**src/rtl/char_rx_pkg.sv**
```systemverilog
// Shared types and frame constants for the serial character receiver.
package char_rx_pkg;

    typedef enum logic [2:0] {
        IDLE  = 3'd0,
        START = 3'd1,
        DATA  = 3'd2,
        STOP  = 3'd3,
        BREAK = 3'd4
    } state_t;

    localparam int unsigned DATA_BITS  = 8;
    localparam logic        STOP_LEVEL = 1'b1;
    localparam logic        IDLE_LEVEL = 1'b1;

endpackage

```
**src/rtl/bit_sync.sv**
```systemverilog
// Two-flop synchronizer for an asynchronous single-bit input; resets to the
// idle line level so reset never looks like a start edge.
module bit_sync
    import char_rx_pkg::*;
(
    input  logic clk,
    input  logic rst,
    input  logic d,
    output logic q
);

    logic meta;

    // Double-register the input; both stages reset to idle level.
    always_ff @(posedge clk or posedge rst) begin
        if (rst) begin
            meta <= IDLE_LEVEL;
            q    <= IDLE_LEVEL;
        end else begin
            meta <= d;
            q    <= meta;
        end
    end

endmodule

```
**src/rtl/char_rx_deser.sv**
```systemverilog
// 8N1 serial-to-byte receiver. Samples mid-bit, holds the last good byte on
// char_out, and flags frames whose stop bit reads low.
module char_rx_deser
    import char_rx_pkg::*;
#(
    parameter int unsigned CLKS_PER_BIT = 4
) (
    input  logic       clk,
    input  logic       rst,
    input  logic       rx_bit,
    output logic [7:0] char_out,
    output logic       char_valid,
    output logic       frame_err,
    output logic       busy
);

    localparam int unsigned HALF = CLKS_PER_BIT / 2;
    localparam int unsigned CW   = $clog2(CLKS_PER_BIT);
    // START samples after HALF cycles, later states after a full period;
    // the counter is 0 in the first cycle after entering START.
    localparam logic [CW-1:0] HALF_LAST = CW'(HALF - 1);
    localparam logic [CW-1:0] BIT_LAST  = CW'(CLKS_PER_BIT - 1);
    localparam logic [2:0]    IDX_LAST  = 3'(DATA_BITS - 1);

    logic                 rx_s;
    state_t               state;
    state_t               next_state;
    logic [CW-1:0]        cnt;
    logic [2:0]           bit_idx;
    logic [DATA_BITS-1:0] shreg;
    logic                 cnt_clr;
    logic                 shift_en;
    logic                 load_char;
    logic                 flag_err;

    bit_sync u_sync (
        .clk (clk),
        .rst (rst),
        .d   (rx_bit),
        .q   (rx_s)
    );

    // State register.
    always_ff @(posedge clk or posedge rst) begin
        if (rst) begin
            state <= IDLE;
        end else begin
            state <= next_state;
        end
    end

    // Next-state decode and per-cycle datapath strobes.
    always_comb begin
        next_state = state;
        cnt_clr    = 1'b0;
        shift_en   = 1'b0;
        load_char  = 1'b0;
        flag_err   = 1'b0;
        case (state)
            IDLE: begin
                cnt_clr = 1'b1;
                if (rx_s != IDLE_LEVEL) begin
                    next_state = START;
                end
            end
            START: begin
                if (cnt == HALF_LAST) begin
                    cnt_clr    = 1'b1;
                    next_state = (rx_s == IDLE_LEVEL) ? IDLE : DATA;
                end
            end
            DATA: begin
                if (cnt == BIT_LAST) begin
                    cnt_clr  = 1'b1;
                    shift_en = 1'b1;
                    if (bit_idx == IDX_LAST) begin
                        next_state = STOP;
                    end
                end
            end
            STOP: begin
                if (cnt == BIT_LAST) begin
                    cnt_clr = 1'b1;
                    if (rx_s == STOP_LEVEL) begin
                        load_char  = 1'b1;
                        next_state = IDLE;
                    end else begin
                        flag_err   = 1'b1;
                        next_state = BREAK;
                    end
                end
            end
            BREAK: begin
                cnt_clr = 1'b1;
                if (rx_s == IDLE_LEVEL) begin
                    next_state = IDLE;
                end
            end
            default: begin
                cnt_clr    = 1'b1;
                next_state = IDLE;
            end
        endcase
    end

    // Bit-period counter, restarted at every sample point.
    always_ff @(posedge clk or posedge rst) begin
        if (rst) begin
            cnt <= '0;
        end else if (cnt_clr) begin
            cnt <= '0;
        end else begin
            cnt <= cnt + CW'(1);
        end
    end

    // Data bit index and LSB-first shift register.
    always_ff @(posedge clk or posedge rst) begin
        if (rst) begin
            bit_idx <= '0;
            shreg   <= '0;
        end else if (state != DATA) begin
            bit_idx <= '0;
        end else if (shift_en) begin
            shreg[bit_idx] <= rx_s;
            bit_idx        <= bit_idx + 3'd1;
        end
    end

    // Registered outputs: byte is held between good frames.
    always_ff @(posedge clk or posedge rst) begin
        if (rst) begin
            char_out   <= '0;
            char_valid <= 1'b0;
            frame_err  <= 1'b0;
        end else begin
            char_valid <= load_char;
            frame_err  <= flag_err;
            if (load_char) begin
                char_out <= shreg;
            end
        end
    end

    assign busy = (state != IDLE);

endmodule

```
**config.mk**
```make
export PLATFORM = asap7
export DESIGN_NAME = char_rx_deser
export DESIGN_NICKNAME = d
export VERILOG_FILES = /design/src/rtl/char_rx_pkg.sv /design/src/rtl/bit_sync.sv /design/src/rtl/char_rx_deser.sv
export SDC_FILE = /design/constraint.sdc
export NUM_CORES = 1
export LEC_CHECK = 0
export ABC_AREA = 1
export BUFFER_PORTS_ARGS = -buffer_cell BUFx2_ASAP7_75t_R
export CELL_PAD_IN_SITES_DETAIL_PLACEMENT = 1
export CELL_PAD_IN_SITES_GLOBAL_PLACEMENT = 2
export CORE_MARGIN = 1.5
export CORE_UTILIZATION = 43
export CORNER = TC
export DETAILED_ROUTE_END_ITERATION = 6
export HOLD_SLACK_MARGIN = 10.0
export PLACE_DENSITY_LB_ADDON = 0.12
export SKIP_CTS_REPAIR_TIMING = 1
export SYNTH_ARGS = -nofsm -noshare
export SYNTH_HDL_FRONTEND = slang
export SYNTH_HIERARCHICAL = 1
export SYNTH_MINIMUM_KEEP_SIZE = 0
export SYNTH_SLANG_ARGS = --single-unit
```
**constraint.sdc**
```tcl
# times in ps, capacitances in fF
create_clock -name clk -period 500 [get_ports clk]
set_clock_uncertainty 15 [all_clocks]
set_input_delay 25 -clock clk [delete_from_list [all_inputs] [get_ports clk]]
set_output_delay 25 -clock clk [all_outputs]
set_load 2 [all_outputs]
```
## Word level (Yosys, flattened, before mapping)

Index checks and enable logic that the tools add are counted.

- Bits in registers: 28
- Output and inout bits: 11
- Logic and storage cells: 60
- Input port bits: 3

- Add/sub/neg operators: 2
- Eq/ne operators: 14
- $lt $le $gt $ge: 2
- Multiplexer cells: 25
- Reduce and logical (&&, ||, !) cells: 7
- Bitwise gates (word level): 1

Operators by type and width:

| cell | count |
|---|---|
| 2-to-1 mux 3 bit | 9 |
| case mux 3 bit (5 select lines) | 1 |
| 2-to-1 mux 1 bit | 10 |
| inequality test 2 bit, second input constant | 5 |
| bitwise mux 8 bit | 1 |
| == test 3 x 2 -> 1 bit, second input constant | 2 |
| == test 3 bit, second input constant | 2 |
| AND reduction 6 bit | 1 |
| < comparator 3 x 4 -> 1 bit, second input constant | 1 |
| 2-to-1 mux 2 bit | 2 |
| adder 3 x 1 -> 3 bit, second input constant | 1 |
| demux 1 bit (select 3 bit) | 1 |
| == test 3 x 1 -> 1 bit, second input constant | 1 |
| greater-or-equal comparator 3 x 1 -> 1 bit, second input constant | 1 |
| logical NOT 3 bit | 1 |
| inequality test 3 x 2 -> 1 bit, second input constant | 1 |
| nonzero test 3 bit | 1 |
| adder 2 x 1 -> 2 bit, second input constant | 1 |
| == test 2 x 1 -> 1 bit, second input constant | 1 |
| == test 2 bit, second input constant | 1 |
| inequality test 2 x 1 -> 1 bit, second input constant | 1 |
| case mux 1 bit (2 select lines) | 1 |
| AND reduction 2 bit | 1 |
| nonzero test 2 bit | 1 |
| other kinds (3) | 3 |

## Logic depth before layout (Yosys ltp)

Gate-level depths: netlist of run 1.

- Depth after elaboration: 5
- Gate-level depth with buffers: 8
- Mapped depth without buffers: 7

## By module

Netlist of run 1, hierarchy kept.

By module, submodules not included:

| module | area each (µm²) | sequential area each (µm²) | cells an instance | times used |
|---|---|---|---|---|
| char_rx_deser | 21.578 | 9.856 | 152 | 1 |
| bit_sync | 1.021 | 0.758 | 6 | 1 |

## Least setup slack after synthesis of run 1

Ideal clock, no wire load.

- Path kind: flip-flop to flip-flop
- Start: reg state[1]
- End: reg char_out[0]
- Period minus slack after synthesis: 247.7 ps
- Stages on the path, launching flop included: 7
- Arrival: 213.9 ps
- Slack: 252.3 ps
- Data required time: 466.2 ps
- Library setup time: 18.8 ps
- Buffers on the path: 2
- Path through: DFFASRHQNx1 NOR3x2 AND3x1 BUFx6f BUFx12f NAND2x2 OA21x2

- Longest elaborated chain between the ends: 2

RTL lines:

| item | RTL line | text |
|---|---|---|
| start, declared | char_rx_deser.sv:26 | `state_t state;` |
| start signal, assigned | char_rx_deser.sv:48 | `state <= next_state;` |
| == test 3 x 2 -> 1 bit | char_rx_deser.sv:59 | `case (state)` |
| 2-to-1 mux 1 bit | char_rx_deser.sv:59 |  |
| named net load_char | char_rx_deser.sv:33 | `logic load_char;` |
| end signal, assigned | char_rx_deser.sv:140 | `char_out <= shreg;` |
| end, declared | char_rx_deser.sv:11 | `output logic [7:0] char_out,` |

The timed path passes the listed nets, and every way through them passes these cells.
A chain may end at the register's enable or synchronous reset.

## Worst setup path in the final report of run 1

- Start: reg state[2]
- End: reg char_out[5]

- Longest elaborated chain between the ends: 2

RTL lines:

| item | RTL line |
|---|---|
| == test 3 x 2 -> 1 bit | char_rx_deser.sv:59 |
| 2-to-1 mux 1 bit | char_rx_deser.sv:59 |

Every way passes these cells.

==> results.env, run 1 <==
R2R-START='state[2]'
CRITICALPATHCATEGORY='reg -> reg'
CTS_INSERTED_BUFFERS=3
WORSTSETUPSTARTPOINTTYPE='flip-flop'
GRT.TOTAL_USAGE=0.0478
GRT_PASS1_VIAS=1344
N_ANTENNA_CELL=0
GRT_START_MAX_NET_PINS=27
TIMING.CRITICAL_PATH.REQUIRED_PS=521
ROUTED_LENGTH_PER_INSTANCE_UM=1.50
FINALSETUPVIOLATIONS=0
FINAL_DESIGN_AREA_NO_FILL_SQ_UM=26.3
TIMING.SETUP.TNS_PS=0
STD_CELL_CORE_AREA_SQ_UM=50.8
CLK_PIN_SLEW_WORST_PATHS_PS=47
WORST-R2R-CELL-COUNT=4
GRT.BUSIEST_LAYER='M2'
LAYOUT_WORST_PATH_CYCLE_SHARE=0.664
ROUTED_WIRELENGTH_UM=386
MAXSLEWVIOLCOUNT=0
SYNTH_ASYNC_SR_FLOP_SHARE=1.00
SYNTH_LARGEST_TYPE_AREA_FRACTION=0.470
TIMING.RR.END='char_out[5]'
NUMCLOCKSINKS=28
GP_CONGESTION=0.543
REG2REG_SETUP_SLACK_PS=168
SYNTH_TOP_FLOP_CELL='DFFASRHQNx1'
FINAL.FILL_COUNT=359
FINISH.CELL_COUNT_WITHOUT_FILLERS=257
HTREE_LEVELS=1
TRITONCTS='built'
POWER_PER_STANDARD_CELL_AREA_mW_PER_MM2=6930
OVERALL_POWER_W=0.000182
OVERFLOW=0
FINAL_NET_COUNT=209
DPL.HPWL_UM=301
PORTBUFFERS=13
GRT_PASS1_WL_UM=639
POST_SYNTH_INST_COUNT=158
POST_ROUTE_CELLS_DRIVE_ABOVE_1_SHARE=0.293
MAX_CAP_VIOLATIONS=0
SYNTH_LARGEST_AREA_CELL='DFFASRHQNx1'
MAXIMUM_VDD_DROP_mV=1.27
RUN_STATUS='complete, no violations'
TIMING.CRITICAL_PATH.TO_TYPE='flip-flop'
MOST-COMMON-LAYOUT-CELLS='DFFASRHQNx1 (28), TIEHIx1 (28), INVx1 (26)'
DRT_DRC_VIOLATIONS_LEFT=0
WORST_PIN_SLEW_PS=232
AREA_GROWTH_PCT=16.3
VIASPERCELL=5.34
SYNTH-SEQ-CELLS=28
DR.FIRST_ITER.DRC_COUNT=31
RSZ0062_AT_GRT='no'
DPL.CELL_COUNT=245
FLOORPLAN.ROWS=26
SYNTH_WARNINGS=33
DESIGN.PORTCOUNT=14
UTIL_AFTER_LAYOUT=0.518
GLOBALROUTEM4UTIL=0.0115
GRTUSAGEM2=0.110
AVGSYNTHCELLAREA_SQ_UM=0.143
FLOORPLAN.INITIALDENSITY=0.445
POWER_LEAKAGE_nW=17.8
DIE_H_UM=10.2
PLACE_AREA_SQ_UM=25.4
CLOCK_TREE.ROOT_CELL='BUFx2'
NUMBER_OF_SEARCH_AND_REPAIR_ITERATIONS_IN_THE_FIRST_DETAILED_ROUTING_PASS=3
YS_SEQ_AREA_FRAC=0.470
DIE_W_UM=10.2
CRIT_ARRIVAL_PS=353
MINIMUM_CLOCK_PERIOD_AFTER_LAYOUT_PS=332
CP_MAX_FO=17
FP.DIEAREA_SQ_UM=105
WORST_SLEW_MARGIN_REL=0.276
YOSYS-TOP-CELLS-AREA='DFFASRHQNx1 (47%), OA21x2 (8.1%), NAND2x1 (7.4%)'
FINAL_ANTENNA_NET_COUNT=0
CTS_MAX_PATH_BUFFERS=2
NUM_VIAS=1373
SYNTHDISTINCTLIBCELLS=25
TIMING.FMAX_GHz=3.01
WORSTHOLDPATHTYPE='in -> async'
MAPPEDNETLISTAREA_SQ_UM=22.6
WORST_SKEW_PAIR.LATE_LATENCY_PS=52
TIMING_HOLD_VIOLATIONS_FINAL=0
GRT_UTIL_M3=0.0995
cells in the mapped netlist, types with 2 or more instances:
cell / number
INVx1: 26
NAND2x2: 2
OAI21x1: 6
INVx3: 3
BUFx12f: 2
OA21x2: 18
NOR2x1: 18
NOR2x2: 3
TIEHIx1: 2
AND2x2: 3
NOR3x1: 2
INVx2: 2
NAND2x1: 19
AOI21x1: 2
DFFASRHQNx1: 28
AND3x1: 13
sequential cells by signal, indices dropped and copies added, names as in the netlist:
signal / count
bit_idx: 3
char_out: 8
char_valid: 1
cnt: 2
frame_err: 1
shreg: 8
state: 3
u_sync/meta: 1
u_sync/q: 1
cell families after synthesis:
family                 share of synthesized area
buffers and inverters                      0.106
other                                    0.00387
AOI/OAI and AO/OA                          0.132
and+or+nand+nor                            0.288
DFF                                        0.470
area by class of cell:
class	instances	area, sq um	area share
tie	28	1.22	0.0466
clock buffer	3	0.219	0.00832
multi-input combinational	92	9.49	0.361
inverter	32	1.62	0.0616
clock inverter	1	0.0729	0.00277
sequential	28	10.6	0.404
tap	52	1.52	0.0577
timing repair buffer	21	1.53	0.0582
how the worst max path moves through the flow:
stage	startpoint	end	slack, ps	cells past startpoint
CTS	state[2]	char_out[5]	167	4
global placement	state[2]	char_out[1]	183	4
floorplan	state[1]	char_out[0]	252	6
global route	state[2]	char_out[2]	157	4
detailed placement	state[2]	char_out[5]	172	4
finish	state[2]	char_out[5]	168	4
per-stage QoR:
step | hold slack (ps) | worst slack (ps)
after floorplan | -11.0 | 252
after global placement | 10.9 | 183
after detailed placement | 11.7 | 172
after CTS | -55.5 | 167
after global routing | 15.3 | 157
final | 16.8 | 168
power breakdown:
part / internal, W / switching (W) / leakage, nW
sequential: 0.0000600 / 0.0000141 / 4.19
clock: 0.00000715 / 0.0000198 / 0.281
combinational: 0.0000327 / 0.0000483 / 13.3
critical path: stages (launching register included):
cell and delay, ps:
DFFASRHQNx1 129, INVx8 18, NOR3x2 16, AND3x1 89
OA21x2 44
layer usage:
metal / up-vias / wire length (um)
M1: 547 / -
M2: 777 / 164
M3: 40 / 195
M4: 9 / 19
M5: 0 / 6
M6: 0 / 0
M7: - / 0
Power figures use the tool's default switching activity.
==> inputs of run 2 (changes only) <==
Settings changed: ABC_AREA 1 to 0, CORE_UTILIZATION 43 to 36.
Clock period 500 ps to 270 ps, I/O delays scaled along.
==> results.env, run 2 <==
RUN_STATUS='complete, no violations'
DIE_H_UM=10.7  # +4.3%
FINAL_ANTENNA_NET_COUNT=0  # unchanged
ROUTED_WIRELENGTH_UM=385  # -0.26%
GRT_PASS1_WL_UM=616  # -3.6%
R2R-START='cnt[1]'
SYNTH_LARGEST_AREA_CELL='DFFASRHQNx1'
TIMING.RR.END='state[0]'
DPL.HPWL_UM=303  # +0.73%
CLK_PIN_SLEW_WORST_PATHS_PS=48  # about the same
POST-SYNTH-TOP-COUNT-CELL='DFFASRHQNx1'
FP.DIEAREA_SQ_UM=114  # +8.8%
SYNTH_TOP_FLOP_CELL='DFFASRHQNx1'
GP_CONGESTION=0.498  # -8.3%
N_ANTENNA_CELL=0  # unchanged
WORST_SLEW_MARGIN_REL=0.732  # +0.455
TIMING.FMAX_GHz=3.78  # +26%
VIASPERCELL=5.39  # +0.91%
CRITICALPATHCATEGORY='reg -> reg'
POST_SYNTH_INST_COUNT=149  # -5.7%
DR.FIRST_ITER.DRC_COUNT=30  # -3.2%
TIMING.CRITICAL_PATH.REQUIRED_PS=292  # -229 ps
MOST-COMMON-LAYOUT-CELLS='DFFASRHQNx1 (28), TIEHIx1 (28), BUFx2 (26)'
WORST_PIN_SLEW_PS=85.8  # -146 ps
CP_MAX_FO=4  # -13
AVGSYNTHCELLAREA_SQ_UM=0.143  # about the same
FINAL_NET_COUNT=209  # unchanged
YS_SEQ_AREA_FRAC=0.498  # +0.0286
SYNTHDISTINCTLIBCELLS=23  # -8.0%
MINIMUM_CLOCK_PERIOD_AFTER_LAYOUT_PS=265  # -67.6 ps
LAYOUT_WORST_PATH_CYCLE_SHARE=0.980  # +0.316
GRT.TOTAL_USAGE=0.0423  # -0.00545
POWER_PER_STANDARD_CELL_AREA_mW_PER_MM2=16500  # +140%
SYNTH_ASYNC_SR_FLOP_SHARE=1.00  # unchanged
FLOORPLAN.ROWS=28  # +7.7%
NUM_VIAS=1407  # +2.5%
HTREE_LEVELS=1  # unchanged
SYNTH_WARNINGS=33  # unchanged
WORST_SKEW_PAIR.LATE_LATENCY_PS=52  # about the same
MAXIMUM_VDD_DROP_mV=2.86  # +130%
WORSTHOLDPATHTYPE='in -> async'
STD_CELL_CORE_AREA_SQ_UM=58.0  # +14%
DIE_W_UM=10.7  # +4.3%
NUMCLOCKSINKS=28  # unchanged
CTS_MAX_PATH_BUFFERS=2  # unchanged
CLOCK_TREE.ROOT_CELL='BUFx2'
MAPPEDNETLISTAREA_SQ_UM=21.3  # -5.7%
FLOORPLAN.INITIALDENSITY=0.367  # -0.0774
ROUTED_LENGTH_PER_INSTANCE_UM=1.48  # -1.8%
SYNTH_COMPOUND_GATE_AREA_SHARE=0.108  # -0.0235
BIGGESTREGSBYFLOPS='char_out (8), shreg (8)'
YOSYS-TOP-CELLS-AREA='DFFASRHQNx1 (50%), NAND2x1 (7.4%), OA21x2 (7.2%)'
UTIL_AFTER_LAYOUT=0.453  # -0.0645
DRT_DRC_VIOLATIONS_LEFT=0  # unchanged
WORSTSETUPSTARTPOINTTYPE='flip-flop'
MAXSLEWVIOLCOUNT=0  # unchanged
SYNTH-SEQ-CELLS=28  # unchanged
TIMING_HOLD_VIOLATIONS_FINAL=0  # unchanged
SYNTH_LARGEST_TYPE_AREA_FRACTION=0.498  # +0.0286
RSZ0062_AT_GRT='no'
FINALSETUPVIOLATIONS=0  # unchanged
FINISH.CELL_COUNT_WITHOUT_FILLERS=261  # +1.6%
OVERFLOW=0  # unchanged
SYNTH_COMMONEST_CELLS='DFFASRHQNx1 (28), INVx1 (21), NAND2x1 (18)'
POST_SYNTH_FA_HA_MAJ_AREA_FRACTION=0  # unchanged
AREA_GROWTH_PCT=23.3
DPL.CELL_COUNT=244  # -0.41%
GRT_PASS1_VIAS=1351  # +0.52%
POST_ROUTE_CELLS_DRIVE_ABOVE_1_SHARE=0.341  # +0.0488
CRIT_ARRIVAL_PS=286  # -67 ps
POWER_LEAKAGE_nW=18.4  # +3.5%
DESIGN.PORTCOUNT=14  # unchanged
NUMBER_OF_SEARCH_AND_REPAIR_ITERATIONS_IN_THE_FIRST_DETAILED_ROUTING_PASS=2  # -1
GRT_START_MAX_NET_PINS=18  # -33%
WORST-R2R-CELL-COUNT=5  # +1
SYNTH_COMB_AREA_LEADER='simple AND/OR/NAND/NOR gates'
TRITONCTS='built'
SYNTH_XOR_AREA_FRAC=0  # unchanged
POST_SYNTH_AND_OR_NAND_NOR_AREA_FRACTION=0.290  # +0.00183
REG2REG_SETUP_SLACK_PS=5  # -162 ps
PORTBUFFERS=13  # unchanged
OVERALL_POWER_W=0.000433  # +140%
TIMING.CRITICAL_PATH.TO_TYPE='flip-flop'
FINAL.FILL_COUNT=396  # +10%
TIMING.SETUP.TNS_PS=0  # unchanged
CTS_INSERTED_BUFFERS=3  # unchanged
MAX_CAP_VIOLATIONS=0  # unchanged
## run 2: cell count changes after synthesis, moves of 4 or more
cell	before	now
NOR2x1	18	7
AND4x1	0	6
OR3x1	0	6
INVx1	26	21
AND2x4	0	4
BUFx3	0	4
## run 2: final cells by class
class	count	area, sq um	area share
flip-flops and latches	28	10.6	0.404
multi-input cells	85	8.49	0.323
repair buffers	36	2.87	0.109
well taps	56	1.63	0.0622
tie cells	28	1.22	0.0466
inverters	24	1.14	0.0433
clock buffers	3	0.219	0.00833
clock inverters	1	0.0729	0.00278
## run 2: critical path, cell delays in order (launching register included)
cell	delay, ps
DFFASRHQNx1	73
BUFx3	27
OR5x1	57
NAND2x1	19
AND5x1	38
OR3x1	19
## run 2: power breakdown
part | switching (W) | total [W] | internal, W
combinational | 0.000109 | 0.000220 | 0.000111
sequential | 0.0000198 | 0.000163 | 0.000143
clock | 0.0000368 | 0.0000500 | 0.0000132
total | 0.000166 | 0.000433 | 0.000268
## run 2: kinds of logic after synthesis
kind of cell / count (synthesis)
AOI/OAI and AO/OA: 21
buffers and inverters: 34
DFF: 28
and+or+nand+nor: 64
other: 2
## run 2: worst max-delay path by stage
stage	startpoint	to	slack, ps	cells after the start
after floorplan	cnt[1]	shreg[6]	8	5
after global placement	cnt[0]	state[0]	14	5
after detailed placement	cnt[0]	state[0]	8	5
after CTS	cnt[0]	state[0]	-1	5
after global routing	cnt[1]	shreg[5]	1	4
final	cnt[1]	state[0]	5	5
## run 2: per-layer routing
| layer | GRT usage | wire length [um] |
|---|---|---|
| M6 | 0 | 0 |
| M2 | 0.0836 | 142 |
| M3 | 0.0968 | 218 |
| M4 | 0.0104 | 16 |
| M5 | 0.0123 | 7 |
| M7 | 0 | 0 |
## run 2: per-stage QoR
step	hold WS, ps	setup WS [ps]	instance area, sq um
2_1_floorplan	-22.5	8.49	22.4
3_3_place_gp	-0.474	14.3	25.0
3_5_place_dp	0.211	8.23	25.0
4_1_cts	-67.6	-1.36	25.3
5_1_grt	20.0	1.14	26.3
6_report	21.1	5.48	26.3
==> inputs of run 3 (changes only) <==
Settings changed: ABC_AREA 0 to 1.
==> results.env, run 3 (synthesized netlist as in run 1, its figures left out) <==
DPL.HPWL_UM=299  # -1.1%
WORST_HOLD_SLACK_PS=19.6  # -1.47 ps
DESIGN.PORTCOUNT=14  # unchanged
GRT_PASS1_VIAS=1370  # +1.4%
DR.FIRST_ITER.DRC_COUNT=28  # -6.7%
SLOWEST_CELL_ON_CRIT_PATH='DFFASRHQNx1'
R2R-START='state[1]'
FIN_WS_PS=10.4  # +4.96 ps
POWER_LEAKAGE_nW=19.7  # +6.8%
TIMING.FMAX_GHz=3.85  # +1.9%
MINIMUM_CLOCK_PERIOD_AFTER_LAYOUT_PS=260  # -4.96 ps
TIMING.CRITICAL_PATH.REQUIRED_PS=294  # +2 ps
POST-PLACE-WS_PS=14.6  # +6.39 ps
CRIT_PATH_MAX_INCR_DELAY_PS=84  # +12 ps
AREA_USED_BY_MULTI_INPUT_COMBINATIONAL_LOGIC_SQ_UM=9.55  # +13%
ROUTED_LENGTH_PER_INSTANCE_UM=1.42  # -3.9%
DPL.CELL_COUNT=255  # +4.5%
N_ANTENNA_CELL=0  # unchanged
GRT_PASS1_WL_UM=619  # +0.49%
GP_CONGESTION=0.519  # +4.3%
MAX_CAP_VIOLATIONS=0  # unchanged
WORST_PATH_DOMINANT_CELL_FAMILY='flip-flops'
OVERALL_POWER_W=0.000353  # -19%
RSZ0062_AT_GRT='no'
TIMING_HOLD_VIOLATIONS_FINAL=0  # unchanged
NUM_VIAS=1445  # +2.7%
CTS_INSERTED_BUFFERS=3  # unchanged
WORSTHOLDPATHTYPE='in -> async'
CRITICALPATHCATEGORY='reg -> reg'
FLOORPLAN.INITIALDENSITY=0.379  # +0.0117
DIE_W_UM=10.9  # +2.2%
CP_MAX_FO=4  # unchanged
GRT.TOTAL_USAGE=0.0386  # -0.00370
SEQCELLAREA_SQ_UM=10.6  # unchanged
MOST-COMMON-LAYOUT-CELLS='DFFASRHQNx1 (28), TIEHIx1 (28), BUFx2 (26)'
MAXSLEWVIOLCOUNT=0  # unchanged
OVERFLOW=0  # unchanged
BIGGESTREGSBYFLOPS='char_out (8), shreg (8)'
WORST_SLEW_MARGIN_REL=0.654  # -0.0773
POWER_PER_STANDARD_CELL_AREA_mW_PER_MM2=12900  # -22%
MAXIMUM_VDD_DROP_mV=2.23  # -22%
POST_ROUTE_CELLS_DRIVE_ABOVE_1_SHARE=0.335  # -0.00658
FINISH.CELL_COUNT_WITHOUT_FILLERS=271  # +3.8%
NUMCLOCKSINKS=28  # unchanged
TIMING.CRITICAL_PATH.TO_TYPE='flip-flop'
HTREE_LEVELS=1  # unchanged
FINAL_ANTENNA_NET_COUNT=0  # unchanged
FINALSETUPVIOLATIONS=0  # unchanged
RUN_STATUS='complete, no violations'
WORST_SKEW_PAIR.LATE_LATENCY_PS=53  # about the same
TRITONCTS='built'
GRT_START_MAX_NET_PINS=18  # unchanged
CLOCK_TREE.ROOT_CELL='BUFx2'
AREA_GROWTH_PCT=21.4
DIE_H_UM=10.9  # +2.2%
CLK_PIN_SLEW_WORST_PATHS_PS=49  # about the same
DRT_DRC_VIOLATIONS_LEFT=0  # unchanged
CRIT_PATH_CELL_TRACE='BUFx3 -> INVx2 -> NAND3x2 -> NOR2x2 -> NAND2x1 -> OA21x2 -> NOR2x1'
FINAL.FILL_COUNT=393  # -0.76%
NUMBER_OF_SEARCH_AND_REPAIR_ITERATIONS_IN_THE_FIRST_DETAILED_ROUTING_PASS=2  # unchanged
FP.DIEAREA_SQ_UM=119  # +4.4%
LAYOUT_WORST_PATH_CYCLE_SHARE=0.961  # -0.0184
PORTBUFFERS=13  # unchanged
CRIT_ARRIVAL_PS=283  # -3 ps
FLOORPLAN.ROWS=28  # unchanged
FINAL_NET_COUNT=219  # +4.8%
WORST_PIN_SLEW_PS=111  # +24.7 ps
CP-STARTPOINT='state[1]'
CTS_MAX_PATH_BUFFERS=2  # unchanged
WORSTPATHBUFFERINVERTERCOUNT=2  # +1
VIASPERCELL=5.33  # -1.1%
WORSTSETUPSTARTPOINTTYPE='flip-flop'
UTIL_AFTER_LAYOUT=0.460  # +0.00740
STD_CELL_CORE_AREA_SQ_UM=59.6  # +2.8%
ROUTED_WIRELENGTH_UM=384  # -0.26%
[run 3: changes by cell type in the layout (fill, tap and decap cells not counted), moves of 4 or more]
cell / change
BUFx3: -6
NOR2x1: +11
OR3x1: -6
AND2x4: -4
INVx1: +4
AND4x1: -6
[run 3: final cells by class]
cell class,instances,share of cell area
clock buffer,3,0.00797
clock inverter,1,0.00266
inverter,32,0.0595
multi-input combinational,92,0.348
sequential,28,0.387
tap,56,0.0595
tie,28,0.0446
timing repair buffer,31,0.0909
[run 3: metrics by stage]
step / TNS, ps / instance area, sq um
2_1_floorplan: 0 / 23.7
3_3_place_gp: 0 / 26.2
3_5_place_dp: 0 / 26.2
4_1_cts: -14.7 / 26.5
5_1_grt: 0 / 27.4
6_report: 0 / 27.4
[run 3: worst paths after layout]
path | slack (ps) | endpoint | cells past startpoint
setup / recovery | 10 | shreg[1] | 7
hold / removal | 20 | u_sync/q | 7
setup reg to reg | 10 | shreg[1] | 7
hold reg to reg | 35 | u_sync/q | 1
max in group asynchronous | 121 | state[0] | 7
min in group clk | 23 | u_sync/meta | 6
[run 3: per-layer routing]
layer / up-vias / track usage / wire length, um
M1: 568 / - / -
M2: 826 / 0.0970 / 172
M3: 44 / 0.0731 / 181
M4: 7 / 0.0116 / 26
M5: 0 / 0.00614 / 3
M6: 0 / 0 / 0
M7: - / 0 / 0
[run 3: tightest hold or removal path: stages]
cell	delay, ps
BUFx2	15
BUFx2	17
BUFx2	17
BUFx2	17
BUFx2	20
INVx3	6
BUFx2	18
[run 3: where the power goes]
group / total (W) / internal (W) / switching (W)
combinational: 0.000177 / 0.0000704 / 0.000107
clock: 0.0000516 / 0.0000133 / 0.0000383
sequential: 0.000124 / 0.000111 / 0.0000128
